## src/rtl/morse_decoder_if.sv

```systemverilog
// rtl/morse_decoder_if.sv - Morse line in, decoded letter/status out
interface morse_decoder_if;
    logic       DotDashIn;
    logic [2:0] Letter;
    logic       LetterValid;
    logic       Error;
    logic       Busy;

    modport master (
        output DotDashIn,
        input  Letter,
        input  LetterValid,
        input  Error,
        input  Busy
    );

    modport slave (
        input  DotDashIn,
        output Letter,
        output LetterValid,
        output Error,
        output Busy
    );
endinterface

```

## src/rtl/morse_decoder.sv

```systemverilog
// rtl/morse_decoder.sv - tick-sampled Morse decoder for letters A..H
// Define MORSE_DECODER_ERR_EN to enable Error pulses and the RECOVER state.
module morse_decoder #(
    parameter int TICK_DIV = 250,
    parameter int MAX_MARK = 4
) (
    input  logic             ClockIn,
    input  logic             Reset,
    morse_decoder_if.slave   bus
);

    localparam int DIV_W  = (TICK_DIV > 2) ? $clog2(TICK_DIV) : 1;
    localparam int MARK_W = $clog2(MAX_MARK + 1);

`ifdef MORSE_DECODER_ERR_EN
    typedef enum logic [1:0] {IDLE, MARK, SPACE, RECOVER} state_t;
`else
    typedef enum logic [1:0] {IDLE, MARK, SPACE} state_t;
`endif

    state_t              state;
    logic [DIV_W-1:0]    tick_cnt;
    logic                tick;
    logic [MARK_W-1:0]   markcnt;
    logic [1:0]          spacecnt;
    logic [2:0]          elemcnt;
    logic [3:0]          pattern;
    logic [3:0]          dec;

`ifdef MORSE_DECODER_ERR_EN
    logic error_q;
    assign bus.Error = error_q;
`else
    logic drop;
    assign bus.Error = 1'b0;
`endif

    // Pattern bit i holds element i (first element in bit 0), 1 = dash.
    function automatic logic [3:0] decode(input logic [2:0] len, input logic [3:0] pat);
        case ({len, pat})
            7'b010_0010: decode = {1'b1, 3'd0};
            7'b100_0001: decode = {1'b1, 3'd1};
            7'b100_0101: decode = {1'b1, 3'd2};
            7'b011_0001: decode = {1'b1, 3'd3};
            7'b001_0000: decode = {1'b1, 3'd4};
            7'b100_0100: decode = {1'b1, 3'd5};
            7'b011_0011: decode = {1'b1, 3'd6};
            7'b100_0000: decode = {1'b1, 3'd7};
            default:     decode = 4'b0000;
        endcase
    endfunction

    assign dec  = decode(elemcnt, pattern);
    assign tick = (tick_cnt == DIV_W'(TICK_DIV - 1));

    always_ff @(posedge ClockIn or negedge Reset) begin
        if (!Reset)
            tick_cnt <= '0;
        else if (tick)
            tick_cnt <= '0;
        else
            tick_cnt <= tick_cnt + 1'b1;
    end

    always_ff @(posedge ClockIn or negedge Reset) begin
        if (!Reset) begin
            state           <= IDLE;
            markcnt         <= '0;
            spacecnt        <= '0;
            elemcnt         <= '0;
            pattern         <= '0;
            bus.Letter      <= '0;
            bus.LetterValid <= 1'b0;
            bus.Busy        <= 1'b0;
`ifdef MORSE_DECODER_ERR_EN
            error_q         <= 1'b0;
`else
            drop            <= 1'b0;
`endif
        end else begin
            bus.LetterValid <= 1'b0;
`ifdef MORSE_DECODER_ERR_EN
            error_q         <= 1'b0;
`endif
            if (tick) begin
                case (state)
                    IDLE: begin
                        if (bus.DotDashIn) begin
                            state    <= MARK;
                            markcnt  <= MARK_W'(1);
                            elemcnt  <= '0;
                            pattern  <= '0;
                            bus.Busy <= 1'b1;
`ifndef MORSE_DECODER_ERR_EN
                            drop     <= 1'b0;
`endif
                        end
                    end
                    MARK: begin
                        if (bus.DotDashIn) begin
`ifdef MORSE_DECODER_ERR_EN
                            if (markcnt >= MARK_W'(MAX_MARK - 1)) begin
                                error_q  <= 1'b1;
                                state    <= RECOVER;
                                spacecnt <= '0;
                            end else begin
                                markcnt <= markcnt + 1'b1;
                            end
`else
                            // Overlong mark: remember it and drain until 3 quiet ticks.
                            if (markcnt != MARK_W'(MAX_MARK))
                                markcnt <= markcnt + 1'b1;
                            if (markcnt >= MARK_W'(MAX_MARK - 1))
                                drop <= 1'b1;
`endif
                        end else begin
`ifndef MORSE_DECODER_ERR_EN
                            if (drop) begin
                                state    <= SPACE;
                                spacecnt <= 2'd1;
                            end else
`endif
                            if (elemcnt == 3'd4) begin
`ifdef MORSE_DECODER_ERR_EN
                                error_q  <= 1'b1;
                                state    <= RECOVER;
                                spacecnt <= '0;
`else
                                state    <= IDLE;
                                bus.Busy <= 1'b0;
`endif
                            end else begin
                                pattern[elemcnt[1:0]] <= (markcnt >= MARK_W'(2));
                                elemcnt  <= elemcnt + 1'b1;
                                state    <= SPACE;
                                spacecnt <= 2'd1;
                            end
                        end
                    end
                    SPACE: begin
                        if (bus.DotDashIn) begin
                            state   <= MARK;
                            markcnt <= MARK_W'(1);
                        end else if (spacecnt == 2'd2) begin
                            spacecnt <= 2'd3;
                            state    <= IDLE;
                            bus.Busy <= 1'b0;
`ifdef MORSE_DECODER_ERR_EN
                            if (dec[3]) begin
                                bus.Letter      <= dec[2:0];
                                bus.LetterValid <= 1'b1;
                            end else begin
                                error_q <= 1'b1;
                            end
`else
                            if (dec[3] && !drop) begin
                                bus.Letter      <= dec[2:0];
                                bus.LetterValid <= 1'b1;
                            end
`endif
                        end else begin
                            spacecnt <= spacecnt + 1'b1;
                        end
                    end
`ifdef MORSE_DECODER_ERR_EN
                    RECOVER: begin
                        if (bus.DotDashIn) begin
                            spacecnt <= '0;
                        end else if (spacecnt == 2'd2) begin
                            spacecnt <= 2'd3;
                            state    <= IDLE;
                            bus.Busy <= 1'b0;
                        end else begin
                            spacecnt <= spacecnt + 1'b1;
                        end
                    end
`endif
                    default: begin
                        state    <= IDLE;
                        bus.Busy <= 1'b0;
                    end
                endcase
            end
        end
    end

endmodule

```

## src/flat_wrapper.sv

```systemverilog
// flat-port wrapper written by rule: the top's interface ports become plain ports
module morse_decoder_flat 
#(
    parameter int TICK_DIV = 250,
    parameter int MAX_MARK = 4
)
  (ClockIn, Reset, bus_DotDashIn, bus_Letter, bus_LetterValid, bus_Error, bus_Busy);
  morse_decoder_if bus_i ();
  input  logic ClockIn;
  input  logic Reset;
  input wire logic [$bits(bus_i.DotDashIn)-1:0] bus_DotDashIn;
  output wire logic [$bits(bus_i.Letter)-1:0] bus_Letter;
  output wire logic [$bits(bus_i.LetterValid)-1:0] bus_LetterValid;
  output wire logic [$bits(bus_i.Error)-1:0] bus_Error;
  output wire logic [$bits(bus_i.Busy)-1:0] bus_Busy;
  assign bus_i.DotDashIn = bus_DotDashIn;
  assign bus_Letter = bus_i.Letter;
  assign bus_LetterValid = bus_i.LetterValid;
  assign bus_Error = bus_i.Error;
  assign bus_Busy = bus_i.Busy;
  morse_decoder #(.TICK_DIV(TICK_DIV), .MAX_MARK(MAX_MARK)) u_core (.ClockIn(ClockIn), .Reset(Reset), .bus(bus_i));
endmodule
```

## config.mk

```make
export PLATFORM = asap7
export DESIGN_NAME = morse_decoder_flat
export DESIGN_NICKNAME = d
export VERILOG_FILES = /design/src/rtl/morse_decoder_if.sv /design/src/rtl/morse_decoder.sv /design/src/flat_wrapper.sv
export SDC_FILE = /design/constraint.sdc
export NUM_CORES = 1
export LEC_CHECK = 0
export ABC_AREA = 1
export ABC_CLOCK_PERIOD_IN_PS = 190
export BUFFER_PORTS_ARGS = -buffer_cell BUFx2_ASAP7_75t_R
export CAP_MARGIN = 20
export CORE_MARGIN = 3
export CORE_UTILIZATION = 44
export CORNER = BC
export DETAILED_ROUTE_END_ITERATION = 8
export HOLD_SLACK_MARGIN = 5.0
export PLACE_DENSITY = 0.72
export SLEW_MARGIN = 5
export SYNTH_ARGS = -nofsm -noshare
export SYNTH_HDL_FRONTEND = slang
export SYNTH_SLANG_ARGS = --single-unit
```

## constraint.sdc

```tcl
# times in ps, capacitances in fF
create_clock -name ClockIn -period 190 [get_ports ClockIn]
set_input_delay 9.5 -clock ClockIn [delete_from_list [all_inputs] [get_ports ClockIn]]
set_output_delay 9.5 -clock ClockIn [all_outputs]
set_load 3 [all_outputs]
```

## asap7_excerpts/config.mk

```make
# Excerpt of asap7/config.mk
# A value set with ?= is a default, which the design's own settings replace.
export DONT_USE_CELLS          = *x1p*_ASAP7* *xp*_ASAP7*
export DONT_USE_CELLS          += SDF* ICG*
export IO_PLACER_H             ?= M4
export IO_PLACER_V             ?= M5
export PLACE_DENSITY ?= 0.60
export MIN_ROUTING_LAYER       ?= M2
export MIN_CLK_ROUTING_LAYER   ?= M4
export MAX_ROUTING_LAYER       ?= M7
```

## asap7_excerpts/tech.lef

```lef
# Excerpt of asap7/lef/asap7_tech_1x_201209.lef
LAYER M2
  TYPE ROUTING ;
  DIRECTION HORIZONTAL ;
  WIDTH 0.018 ;
  PITCH 0.045 0.036 ;
END M2
LAYER M3
  TYPE ROUTING ;
  DIRECTION VERTICAL ;
  PITCH 0.036 ;
  WIDTH 0.018 ;
END M3
LAYER M4
  TYPE ROUTING ;
  DIRECTION HORIZONTAL ;
  PITCH 0.048 ;
  WIDTH 0.024 ;
END M4
LAYER M5
  TYPE ROUTING ;
  DIRECTION VERTICAL ;
  PITCH 0.048 ;
  WIDTH 0.024 ;
END M5
LAYER M6
  TYPE ROUTING ;
  DIRECTION HORIZONTAL ;
  PITCH 0.064 ;
  WIDTH 0.032 ;
END M6
LAYER M7
  TYPE ROUTING ;
  DIRECTION VERTICAL ;
  PITCH 0.064 ;
  WIDTH 0.032 ;
  TYPE ROUTING ;
  DIRECTION VERTICAL ;
END M7
# Excerpt of asap7/lef/asap7sc7p5t_28_R_1x_220121a.lef
SITE asap7sc7p5t
  CLASS CORE ;
  SIZE 0.054 BY 0.270 ;
END asap7sc7p5t
```

## asap7_excerpts/setRC.tcl

```tcl
# Excerpt of asap7/setRC.tcl
# kohm/um and fF/um, for estimates until the routed wires are extracted.
set_layer_rc -layer M2 -resistance 4.62311E-02 -capacitance 1.84542E-01
set_layer_rc -layer M3 -resistance 3.63251E-02 -capacitance 1.53955E-01
set_layer_rc -layer M4 -resistance 2.03083E-02 -capacitance 1.89434E-01
set_layer_rc -layer M5 -resistance 1.93005E-02 -capacitance 1.71593E-01
set_layer_rc -layer M6 -resistance 1.18619E-02 -capacitance 1.76146E-01
set_layer_rc -layer M7 -resistance 1.25311E-02 -capacitance 1.47030E-01
set_wire_rc -signal -resistance 3.23151E-02 -capacitance 1.73323E-01
set_wire_rc -clock -resistance 5.13971E-02 -capacitance 1.44549E-01
```

## asap7_excerpts/cells.lib

```liberty
/* Parts of the Liberty data used for synthesis and timing (excerpt, values as in the source). It
   holds, for a selection of cell families, the type with the most total area after synthesis of the
   first run. Some cells of the worst setup path after synthesis of the first run are included.
   Delay tables are given for some arcs of that path, cut to the rows and columns near its slews and
   loads. Where several tables fit an arc's edges, the slowest sets its delay; tables that set no
   delay on this path are left out. The other tables are samples, cut to their first index points.
   Units and nominal conditions, the same in each file, are given once. Everything else is left out.
   */
/* asap7/lib/NLDM/asap7sc7p5t_AO_RVT_FF_nldm_211120.lib.gz */
library (asap7sc7p5t_AO_RVT_FF_nldm_211120) {
  delay_model : table_lookup;
  capacitive_load_unit (1,ff);
  leakage_power_unit : "1pW";
  time_unit : "1ps";
  voltage_unit : "1V";
  nom_temperature : 0;
  nom_voltage : 0.77;
  operating_conditions (PVT_0P77V_0C) {
    process : 1;
    temperature : 0;
    voltage : 0.77;
  }
  lu_table_template (delay_template_7x7_x1) {
    variable_1 : input_net_transition;
    variable_2 : total_output_net_capacitance;
  }
  cell (AO21x1_ASAP7_75t_R) {
    area : 0.08748;
    leakage_power () {
      value : 82.0151;
    }
    pin (Y) {
      direction : output;
      function : "(A1 * A2) + (B)";
    }
    pin (A1) {
      direction : input;
      capacitance : 0.620008;
      rise_capacitance : 0.620008;
      fall_capacitance : 0.611597;
    }
    pin (A2) {
      direction : input;
      capacitance : 0.634173;
      rise_capacitance : 0.634173;
      fall_capacitance : 0.634001;
    }
    pin (B) {
      direction : input;
      capacitance : 0.634463;
      rise_capacitance : 0.626818;
      fall_capacitance : 0.634463;
    }
  }
  cell (AO21x2_ASAP7_75t_R) {
    area : 0.10206;
    pin (Y) {
      direction : output;
      function : "(A1 * A2) + (B)";
      timing () {
        related_pin : "A1";
        timing_sense : positive_unate;
        timing_type : combinational;
        cell_fall (delay_template_7x7_x1) {
          index_1 ("20, 40, 80");
          index_2 ("1.44, 2.88");
          values ( \
            "22.0523, 24.496", \
            "27.2385, 29.7824", \
            "34.4954, 37.1322" \
          );
        }
      }
    }
    pin (A1) {
      direction : input;
      capacitance : 0.619635;
      rise_capacitance : 0.619635;
      fall_capacitance : 0.612907;
    }
    pin (A2) {
      direction : input;
      capacitance : 0.635558;
      rise_capacitance : 0.635482;
      fall_capacitance : 0.635558;
    }
    pin (B) {
      direction : input;
      capacitance : 0.635811;
      rise_capacitance : 0.628616;
      fall_capacitance : 0.635811;
    }
  }
}
/* asap7/lib/NLDM/asap7sc7p5t_INVBUF_RVT_FF_nldm_220122.lib.gz */
library (asap7sc7p5t_INVBUF_RVT_FF_nldm_211120) {
  lu_table_template (delay_template_7x7_x1) {
    variable_1 : input_net_transition;
    variable_2 : total_output_net_capacitance;
  }
  cell (INVx4_ASAP7_75t_R) {
    area : 0.08748;
    pin (Y) {
      direction : output;
      function : "!A";
      timing () {
        related_pin : "A";
        timing_sense : negative_unate;
        timing_type : combinational;
        cell_rise (delay_template_7x7_x1) {
          index_1 ("20, 40, 80");
          index_2 ("2.88, 5.76");
          values ( \
            "8.36715, 11.3592", \
            "11.0882, 15.041", \
            "14.8616, 20.26" \
          );
        }
      }
    }
    pin (A) {
      direction : input;
      capacitance : 2.5933;
      rise_capacitance : 2.5933;
      fall_capacitance : 2.58961;
    }
  }
}
/* asap7/lib/NLDM/asap7sc7p5t_OA_RVT_FF_nldm_211120.lib.gz */
library (asap7sc7p5t_OA_RVT_FF_nldm_211120) {
  lu_table_template (delay_template_7x7_x1) {
    variable_1 : input_net_transition;
    variable_2 : total_output_net_capacitance;
  }
  cell (OAI21x1_ASAP7_75t_R) {
    area : 0.11664;
    pin (Y) {
      direction : output;
      function : "(!A1 * !A2) + (!B)";
      timing () {
        related_pin : "B";
        timing_sense : negative_unate;
        timing_type : combinational;
        when : "(!A1 * A2)";
        cell_fall (delay_template_7x7_x1) {
          index_1 ("10, 20, 40");
          index_2 ("2.88, 5.76");
          values ( \
            "12.2977, 18.1639", \
            "15.2334, 21.1872", \
            "19.3571, 26.8192" \
          );
        }
      }
    }
    pin (A1) {
      direction : input;
      capacitance : 1.23921;
      rise_capacitance : 1.23921;
      fall_capacitance : 1.22492;
    }
    pin (A2) {
      direction : input;
      capacitance : 1.07892;
      rise_capacitance : 1.07761;
      fall_capacitance : 1.07892;
    }
    pin (B) {
      direction : input;
      capacitance : 1.37889;
      rise_capacitance : 1.37827;
      fall_capacitance : 1.37889;
    }
  }
}
/* asap7/lib/NLDM/asap7sc7p5t_SIMPLE_RVT_FF_nldm_211120.lib.gz */
library (asap7sc7p5t_SIMPLE_RVT_FF_nldm_250407) {
  lu_table_template (delay_template_7x7) {
    variable_1 : input_net_transition;
    variable_2 : total_output_net_capacitance;
  }
  cell (NAND2x1_ASAP7_75t_R) {
    area : 0.08748;
    cell_leakage_power : 73.0228;
    leakage_power () {
      value : 73.0228;
    }
    pin (Y) {
      direction : output;
      function : "(!A) + (!B)";
    }
    pin (A) {
      direction : input;
      capacitance : 1.07898;
      rise_capacitance : 1.07898;
      fall_capacitance : 1.04531;
    }
    pin (B) {
      direction : input;
      capacitance : 1.08055;
      rise_capacitance : 1.07894;
      fall_capacitance : 1.08055;
    }
  }
  cell (NAND2x2_ASAP7_75t_R) {
    area : 0.1458;
    pin (Y) {
      direction : output;
      function : "(!A) + (!B)";
      timing () {
        related_pin : "B";
        timing_sense : negative_unate;
        timing_type : combinational;
        cell_rise (delay_template_7x7) {
          index_1 ("20, 40");
          index_2 ("1.44, 2.88");
          values ( \
            "10.1703, 12.9648", \
            "13.4707, 17.103" \
          );
        }
        cell_fall (delay_template_7x7) {
          index_1 ("10, 20, 40");
          index_2 ("5.76, 11.52, 23.04");
          values ( \
            "11.2237, 17.1119, 28.8092", \
            "13.9841, 20.1783, 31.9038", \
            "17.5801, 25.558, 38.0818" \
          );
        }
      }
    }
    pin (A) {
      direction : input;
      capacitance : 2.09909;
      rise_capacitance : 2.09909;
      fall_capacitance : 2.03619;
    }
    pin (B) {
      direction : input;
      capacitance : 2.22176;
      rise_capacitance : 2.21795;
      fall_capacitance : 2.22176;
    }
  }
  cell (NOR2x1_ASAP7_75t_R) {
    area : 0.08748;
    cell_leakage_power : 45.8729;
    leakage_power () {
      value : 45.8729;
    }
    pin (Y) {
      direction : output;
      function : "(!A * !B)";
    }
    pin (A) {
      direction : input;
      capacitance : 1.08944;
      rise_capacitance : 1.05275;
      fall_capacitance : 1.08944;
    }
    pin (B) {
      direction : input;
      capacitance : 1.10419;
      rise_capacitance : 1.10419;
      fall_capacitance : 1.10223;
    }
  }
  cell (NOR2x2_ASAP7_75t_R) {
    area : 0.1458;
    pin (Y) {
      direction : output;
      function : "(!A * !B)";
      timing () {
        related_pin : "B";
        timing_sense : negative_unate;
        timing_type : combinational;
        cell_fall (delay_template_7x7) {
          index_1 ("10, 20");
          index_2 ("5.76, 11.52, 23.04");
          values ( \
            "12.7118, 19.545, 33.0224", \
            "15.7468, 22.679, 36.2024" \
          );
        }
      }
    }
    pin (A) {
      direction : input;
      capacitance : 2.10831;
      rise_capacitance : 2.03878;
      fall_capacitance : 2.10831;
    }
    pin (B) {
      direction : input;
      capacitance : 2.22658;
      rise_capacitance : 2.22658;
      fall_capacitance : 2.22236;
    }
  }
}
/* asap7/lib/NLDM/asap7sc7p5t_SEQ_RVT_FF_nldm_220123.lib */
library (asap7sc7p5t_SEQ_RVT_FF_nldm_220123) {
  lu_table_template (delay_template_7x7) {
    variable_1 : input_net_transition;
    variable_2 : total_output_net_capacitance;
  }
  power_lut_template (passive_power_template_7x1) {
    variable_1 : input_transition_time;
  }
  cell (DFFASRHQNx1_ASAP7_75t_R) {
    area : 0.37908;
    leakage_power () {
      value : 190.671;
    }
    pin (QN) {
      direction : output;
      function : "IQN";
      timing () {
        related_pin : "CLK";
        timing_sense : non_unate;
        timing_type : rising_edge;
        cell_fall (delay_template_7x7) {
          index_1 ("5, 10");
          index_2 ("1.44, 2.88, 5.76");
          values ( \
            "40.4407, 46.7566, 56.3899", \
            "41.9779, 48.2945, 57.9249" \
          );
        }
      }
    }
    pin (CLK) {
      direction : input;
      capacitance : 0.503152;
      rise_capacitance : 0.503152;
      fall_capacitance : 0.502958;
      internal_power () {
        when : "(!D * !RESETN * !SETN * !QN)";
        rise_power (passive_power_template_7x1) {
          index_1 ("5, 10, 20");
          values ( \
            "0.3345, 0.32966, 0.324972" \
          );
        }
      }
    }
    pin (D) {
      direction : input;
      capacitance : 0.623429;
      rise_capacitance : 0.623429;
      fall_capacitance : 0.620511;
    }
    pin (RESETN) {
      direction : input;
      capacitance : 0.802909;
      rise_capacitance : 0.802909;
      fall_capacitance : 0.800303;
    }
    pin (SETN) {
      direction : input;
      capacitance : 1.16446;
      rise_capacitance : 1.16211;
      fall_capacitance : 1.16446;
    }
    ff (IQN,IQNN) {
      clear : "!SETN";
      clocked_on : "CLK";
      next_state : "!D";
      preset : "!RESETN";
    }
  }
}
```

* The excerpt's cells in the synthesized netlist of the first run
** Instances and area
- DFFASRHQNx1 :: count 28, area 10.614 µm²
- NAND2x1 :: count 49, area 4.287 µm²
- NOR2x1 :: count 34, area 2.974 µm²
- AO21x1 :: count 20, area 1.750 µm²
- NAND2x2 :: count 11, area 1.604 µm²
- OAI21x1 :: count 9, area 1.050 µm²
- NOR2x2 :: count 7, area 1.021 µm²
- AO21x2 :: count 4, area 0.408 µm²
- INVx4 :: count 1, area 0.087 µm²
- other types (19) :: count 88, area 7.713 µm²
- all cells :: count 251, area 31.507 µm²

* Cell delays on the worst setup path before layout of the first run
Ideal clock, no wire load.
** Start of the path
- Kind :: flip-flop to flip-flop
- Clock arrival at the launching flip-flop :: 0.0 ps
** Arcs
- DFFASRHQNx1 :: pins CLK->QN, transitions rise->fall, input slew 0.0 ps, output load 5.03 fF, arc delay 52.4 ps
- INVx4 :: pins A->Y, transitions fall->rise, input slew 37.0 ps, output load 5.65 fF, arc delay 14.3 ps
- NAND2x2 :: pins B->Y, transitions rise->fall, input slew 17.5 ps, output load 7.97 fF, arc delay 15.6 ps
- NAND2x2 :: pins B->Y, transitions fall->rise, input slew 25.4 ps, output load 1.38 fF, arc delay 10.9 ps
- OAI21x1 :: pins B->Y, transitions rise->fall, input slew 12.0 ps, output load 4.26 fF, arc delay 15.7 ps
- NAND2x2 :: pins A->Y, transitions fall->rise, input slew 23.8 ps, output load 2.88 fF, arc delay 15.6 ps
- NOR2x2 :: pins B->Y, transitions rise->fall, input slew 17.4 ps, output load 7.82 fF, arc delay 17.4 ps
- AO21x2 :: pins A1->Y, transitions fall->fall, input slew 25.3 ps, output load 2.04 fF, arc delay 24.4 ps
- NAND2x2 :: pins A->Y, transitions fall->rise, input slew 9.9 ps, output load 0.62 fF, arc delay 8.2 ps
** At the end point
- Data arrival time :: 174.6 ps
- Required time :: 175.2 ps
- Path slack :: 0.6 ps

==> results of run 1 <==
## routing by layer
metal	vias up	wire, um
M1	878	-
M2	1138	208
M3	77	242
M4	7	33
M5	0	9
M6	0	0
M7	-	0
## cells in the final DEF, fill, tap and decap left out
cell	n
NOR2x1	34
NAND3x1	10
AO21x1	20
OR2x2	2
AND2x2	4
AOI21x1	4
INVx4	1
INVx1	28
OA21x2	4
INVx2	4
OR4x1	2
DFFASRHQNx1	28
OAI21x1	9
TIELOx1	1
INVx3	2
AND3x1	13
TIEHIx1	28
XOR2x2	1
NOR2x2	7
BUFx3	26
NAND2x1	49
OR5x1	1
AO21x2	4
BUFx2	14
BUFx6f	1
NAND2x2	11
AOI22x1	2
NOR3x1	2
## power groups by stage
| stage | Sequential [mW] | Clock, mW | Combinational [mW] |
|---|---|---|---|
| 3_3_place_gp | 0.149 | 0 | 0.0143 |
| 3_5_place_dp | 0.149 | 0 | 0.0145 |
| 5_1_grt | 0.145 | 0.105 | 0.0178 |
| 2_1_floorplan | 0.149 | 0 | 0.00994 |
| 4_1_cts | 0.145 | 0.0993 | 0.0163 |
| 6_report | 0.145 | 0.0970 | 0.0164 |
## final cells by class
class | instances | area (um^2) | area share
Inverter | 34 | 1.62 | 0.0436
Timing Repair Buffer | 38 | 3.22 | 0.0869
Clock inverter | 1 | 0.0729 | 0.00197
Clock buffer | 3 | 0.219 | 0.00590
Multi-Input combinational cell | 179 | 18.3 | 0.494
Tap cell | 60 | 1.75 | 0.0472
Sequential cell | 28 | 10.6 | 0.286
Tie cell | 29 | 1.27 | 0.0342
## flip-flops by register name, indices dropped and copies added, names as in the netlist
signal / flops
u_core.state: 2
u_core.drop: 1
u_core.tick_cnt: 8
u_core.markcnt: 3
u_core.bus.Busy: 1
u_core.elemcnt: 3
u_core.pattern: 4
u_core.bus.LetterValid: 1
u_core.bus.Letter: 3
u_core.spacecnt: 2
## repair_timing
item | in CTS | in global routing
hold buffers | 4 | 0
setup endpoints to repair | 2 | 12
pin swaps | 0 | 8
setup buffers | 4 | 7
hold endpoints to repair | 30 | 0
## worst min-delay path: stages
cell     delay, ps
BUFx2           11
BUFx2           18
AND3x1          14
INVx1            8
OAI21x1          6
## cells by family (layout without fill, tap and decap cells)
group,Yosys count,after routing
other,2,29
AND/OR/NAND/NOR,135,135
AO/OA/AOI/OAI,43,43
XOR/XNOR,1,1
flip-flops,28,28
buffers and inverters,42,76
## path summary, 6_finish.rpt
kind	slack, ps	depth (start not counted)	endpoint	startpoint
max	3	7	u_core.elemcnt[2]	u_core.state[0]
min	11	5	u_core.bus.Busy	bus_DotDashIn
max reg2reg	3	7	u_core.elemcnt[2]	u_core.state[0]
min reg2reg	40	1	u_core.bus.Busy	u_core.bus.Busy
max in group asynchronous	154	4	u_core.elemcnt[1]	Reset
min in group asynchronous	13	4	u_core.spacecnt[1]	Reset
==> impl_metrics.csv, run 1 <==
group,metric,value,unit
worst_setup_path,crit_fanout,7,
die,rows,30,
detailed_routing,via_per_inst,5.65,
sta,layout_setup_ws,2.74,ps
power_and_ir_drop,clkPwrFrac,0.376,
placed_design,portBuffers,7,
sta,hold_viol,0,
yosys,ys_async_sr_fraction,1.00,
worst_setup_path,critPathTopFamily,"simple AND/OR/NAND/NOR gates",
power_and_ir_drop,power.density,6950,nW/um^2
sta,fin_hold_ws,11.4,ps
grt,grt_busiest_layer,"M2",
yosys,yosysMostFrequentCell,"NAND2x1",
final_layout,nNetsFinal,316,
worst_setup_path,cpPeakStageDelay,56,ps
worst_setup_path,required,216,ps
sta,fin_crit_sh,0.986,
worst_setup_path,crit_path_start_kind,"flip-flop",
placed_design,dp_hpwl,389,um
power_and_ir_drop,leakage,22.6,nW
placed_design,place_inst,353,
clock_network,cts_buffer_depth,2,
final_layout,post-route-cell-area,37.1,um^2
yosys,ys_seq_elements,28,
die,io_pins,9,
clock_network,cts_root_buf,"BUFx2",
die,initial_utilization,0.462,
yosys,synth_adder_area_share,0,
clock_network,cts.clk_slew.worst_paths,37,ps
yosys,synth_comb_area_leader,"simple AND/OR/NAND/NOR gates",
run_status,status,"finished, final reports clean",
min_path,hp-class,"in2reg",
final_layout,diodes,0,
detailed_routing,wl_per_cell,1.32,um
grt,grt_pass1_vias,1935,
sta,final_max_slew_viol_count,0,
sta,rsz0062_at_grt,"true",
yosys,netlist_area,31.5,um^2
yosys,synth_top_cell_area_share,0.337,
detailed_routing,drtIter0Drc,20,
detailed_routing,drc,0,
final_layout,drive_gt1_frac,0.260,
power_and_ir_drop,pwr-share-comb,0.063,
flow_run,maxCapViolCount,0,
clock_network,numCtsBuffers,3,
detailed_routing,antenna_left,0,
worst_setup_path,critical-path-slowest-cell,"DFFASRHQNx1",
clock_network,post_cts_resized,0,
yosys,synth_xor_area_frac,0.00509,
sta,skew,4.70,ps
yosys,synthTopCellsByArea,"DFFASRHQNx1 34%, NAND2x1 14%, NOR2x1 9.4%, AO21x1 5.6%, NAND2x2 5.1%",
yosys,ys_types,28,
yosys,synth.yosys.seq_area_share,0.337,
grt,grt_use_m3,0.0585,
yosys,yosysWarnings,1,
clock_network,cts_tree,"done",
power_and_ir_drop,p_switching,0.0856,mW
sta,relSlewSlack,0.713,
power_and_ir_drop,p_seq_frac,0.560,
yosys,postSynthAreaPerCell,0.126,um^2
final_layout,n_fill_cell,379,
placed_design,place_congestion,0.532,
placed_design,placed_cell_area,35.5,um^2
die,core,68.2,um^2
yosys,ys.flop_type,"DFFASRHQNx1",
worst_setup_path,path_cells,"BUFx3 -> AND2x2 -> OAI21x1 -> NAND2x2 -> NOR2x2 -> AO21x2 -> NAND2x2",
power_and_ir_drop,power,0.258,mW
yosys,yosys.area_share.simple,0.438,
die,fp.dieH,14.5,um
yosys,syn_inst,251,
yosys,synth_commonest_cells,"49 x NAND2x1, 34 x NOR2x1, 28 x DFFASRHQNx1, 28 x INVx1, 20 x AO21x1",
sta,worst_pin_slew,91.9,ps
worst_setup_path,crit_path_frequent_cell,"NAND2x2",
power_and_ir_drop,irDropWorstVdd,3120,uV
grt,grt_usage,0.0296,
detailed_routing,finalWirelength,492,um
yosys,synth_top_area_cell,"DFFASRHQNx1",
power_and_ir_drop,netSwitchingFraction,0.332,
grt,grt_max_degree,29,
detailed_routing,dr.pass1.iters,2,
final_layout,final_util,0.544,
grt,use_m4,0.00766,
worst_setup_path,cp_num_buf_inv,1,
grt,m2_usage,0.0687,
clock_network,htreeDepth,1,
worst_setup_path,crit_arrival,214,ps
worst_setup_path,critPathCaptureType,"flip-flop",
clock_network,clkLatencyLatePin,40,ps
final_layout,instances_no_fill,372,
final_layout,syn_to_final_growth,17.7,%
detailed_routing,vias,2100,
yosys,synth_compound_area_frac,0.139,
die,die_w,14.5,um
die,dieArea,209,um^2
sta,setup_viol,0,
grt,grt_pass1_wl,857,um
grt,grt_overflow_total,0,
power_and_ir_drop,internal_power,0.172,mW
worst_setup_path,critPathKind,"reg2reg",
sta,max_freq,5340,MHz
placed_design,pre_cts_ws,4.23,ps
clock_network,clock_sinks,28,
sta,fin_setup_tns,0,ps
sta,finalCriticalPeriod,187,ps
(Power assumes the default switching activity.)
==> inputs of run 2 (changes only) <==
- CORE_ASPECT_RATIO: unset -> 0.5
==> impl_metrics.csv, run 2 (synthesis gave the netlist of run 1 again) <==
group,metric,value,unit
run_status,status,"finished, final reports clean",
grt,grt_pass1_vias,2101,
placed_design,portBuffers,7,
die,rows,21,
final_layout,largest_register_ffs,8,
grt,grt_max_degree,29,
final_layout,post-route-cell-area,36.2,um^2
clock_network,cts_tree,"done",
sta,worst_pin_slew,93.0,ps
sta,setup_viol,0,
final_layout,final_cell_mix,"49 x NAND2x1, 34 x NOR2x1, 28 x INVx1, 28 x DFFASRHQNx1, 28 x TIEHIx1",
clock_network,htreeDepth,1,
placed_design,place_inst,335,
power_and_ir_drop,irDropWorstVdd,4070,uV
detailed_routing,vias,2166,
detailed_routing,finalWirelength,530,um
clock_network,clkLatencyLatePin,41,ps
worst_setup_path,critPathKind,"reg2reg",
worst_setup_path,crit_path_start_kind,"flip-flop",
final_layout,syn_to_final_growth,14.9,%
detailed_routing,antenna_left,0,
worst_setup_path,crit_fanout,7,
power_and_ir_drop,power.density,7310,nW/um^2
die,io_pins,9,
sta,finalCriticalPeriod,185,ps
final_layout,largest_registers,"u_core.tick_cnt x8, u_core.pattern x4",
final_layout,regMostFlops,"u_core.tick_cnt",
clock_network,cts_buffer_depth,2,
clock_network,clock_sinks,28,
sta,skew,3.31,ps
final_layout,nNetsFinal,310,
final_layout,instances_no_fill,347,
detailed_routing,wl_per_cell,1.53,um
sta,hold_viol,0,
worst_setup_path,critPathCaptureType,"flip-flop",
min_path,hp-class,"in2reg",
final_layout,multi_input_area,18.5,um^2
grt,grt_overflow_total,0,
detailed_routing,drc,0,
flow_run,maxCapViolCount,0,
clock_network,numCtsBuffers,3,
final_layout,layout_commonest_cell,"NAND2x1",
detailed_routing,dr.pass1.iters,2,
placed_design,place_congestion,0.556,
final_layout,drive_gt1_frac,0.246,
die,initial_utilization,0.466,
placed_design,dp_hpwl,421,um
clock_network,cts_root_buf,"BUFx4",
worst_setup_path,crit_arrival,214,ps
clock_network,cts.clk_slew.worst_paths,22,ps
sta,fin_crit_sh,0.973,
final_layout,final_util,0.535,
final_layout,diodes,0,
worst_setup_path,required,219,ps
final_layout,n_fill_cell,353,
power_and_ir_drop,leakage,21.9,nW
grt,grt_usage,0.0304,
die,core,67.7,um^2
grt,grt_pass1_wl,911,um
die,die_w,18.0,um
final_layout,regArea,10.6,um^2
sta,max_freq,5410,MHz
placed_design,placed_cell_area,35.0,um^2
sta,final_max_slew_viol_count,0,
detailed_routing,via_per_inst,6.24,
die,fp.dieH,12.0,um
sta,relSlewSlack,0.709,
detailed_routing,drtIter0Drc,28,
die,dieArea,215,um^2
==> run 2: worst paths after layout <==
kind,from,depth (start not counted),slack [ps],to
worst max-delay path,u_core.tick_cnt[0],7,5,u_core.elemcnt[2]
worst min-delay path,bus_DotDashIn,5,11,u_core.bus.Busy
min in group asynchronous,Reset,4,14,u_core.bus.Letter[0]
worst min register to register,u_core.bus.Busy,1,39,u_core.bus.Busy
max in group asynchronous,Reset,4,154,u_core.markcnt[2]
worst max register to register,u_core.tick_cnt[0],7,5,u_core.elemcnt[2]
==> run 2: what timing repair did <==
item,CTS,global route
hold endpoints to repair,30,0
setup buffers,0,5
resized for setup,0,1
setup endpoints to repair,0,7
hold buffers,4,0
==> run 2: report_power, final <==
group          internal, mW  switching [mW]  total, mW  leakage, nW
logic               0.00270          0.0136     0.0164         18.6
registers             0.144               0      0.144         3.11
clock network        0.0386          0.0652      0.104        0.228
==> run 2: layout make-up <==
type	count	share of cell area
sequential	28	0.293
tap	42	0.0338
inverter	34	0.0447
clock buffer	3	0.00846
timing repair buffer	32	0.0745
multi-input combinational	179	0.510
tie	29	0.0351
==> run 2: metal layers <==
metal / GRT usage / wire, um / up-vias
M4: 0.00684 / 24 / 6
M6: 0 / 0 / 0
M3: 0.0672 / 280 / 78
M2: 0.0636 / 211 / 1218
M7: 0 / 0 / -
M5: 0.00793 / 12 / 0
M1: - / - / 864
==> run 2: stage by stage <==
stage	setup TNS (ps)	total power [mW]	hold slack, ps	setup WS, ps
finish	0	0.265	10.9	5.17
global route	-0.0627	0.276	11.5	-0.0627
CTS	0	0.267	10.4	3.51
detailed placement	0	0.164	27.4	5.18
global placement	0	0.164	26.5	7.16
floorplan	0	0.159	-7.40	0.579
==> run 2: critical path, stage by stage (launching register included) <==
cell and delay (ps):
DFFASRHQNx1 56, INVx1 18, NAND3x1 21, NOR2x2 13, NAND2x2 13, NOR2x2 17
AO21x2 25, NAND2x2 8
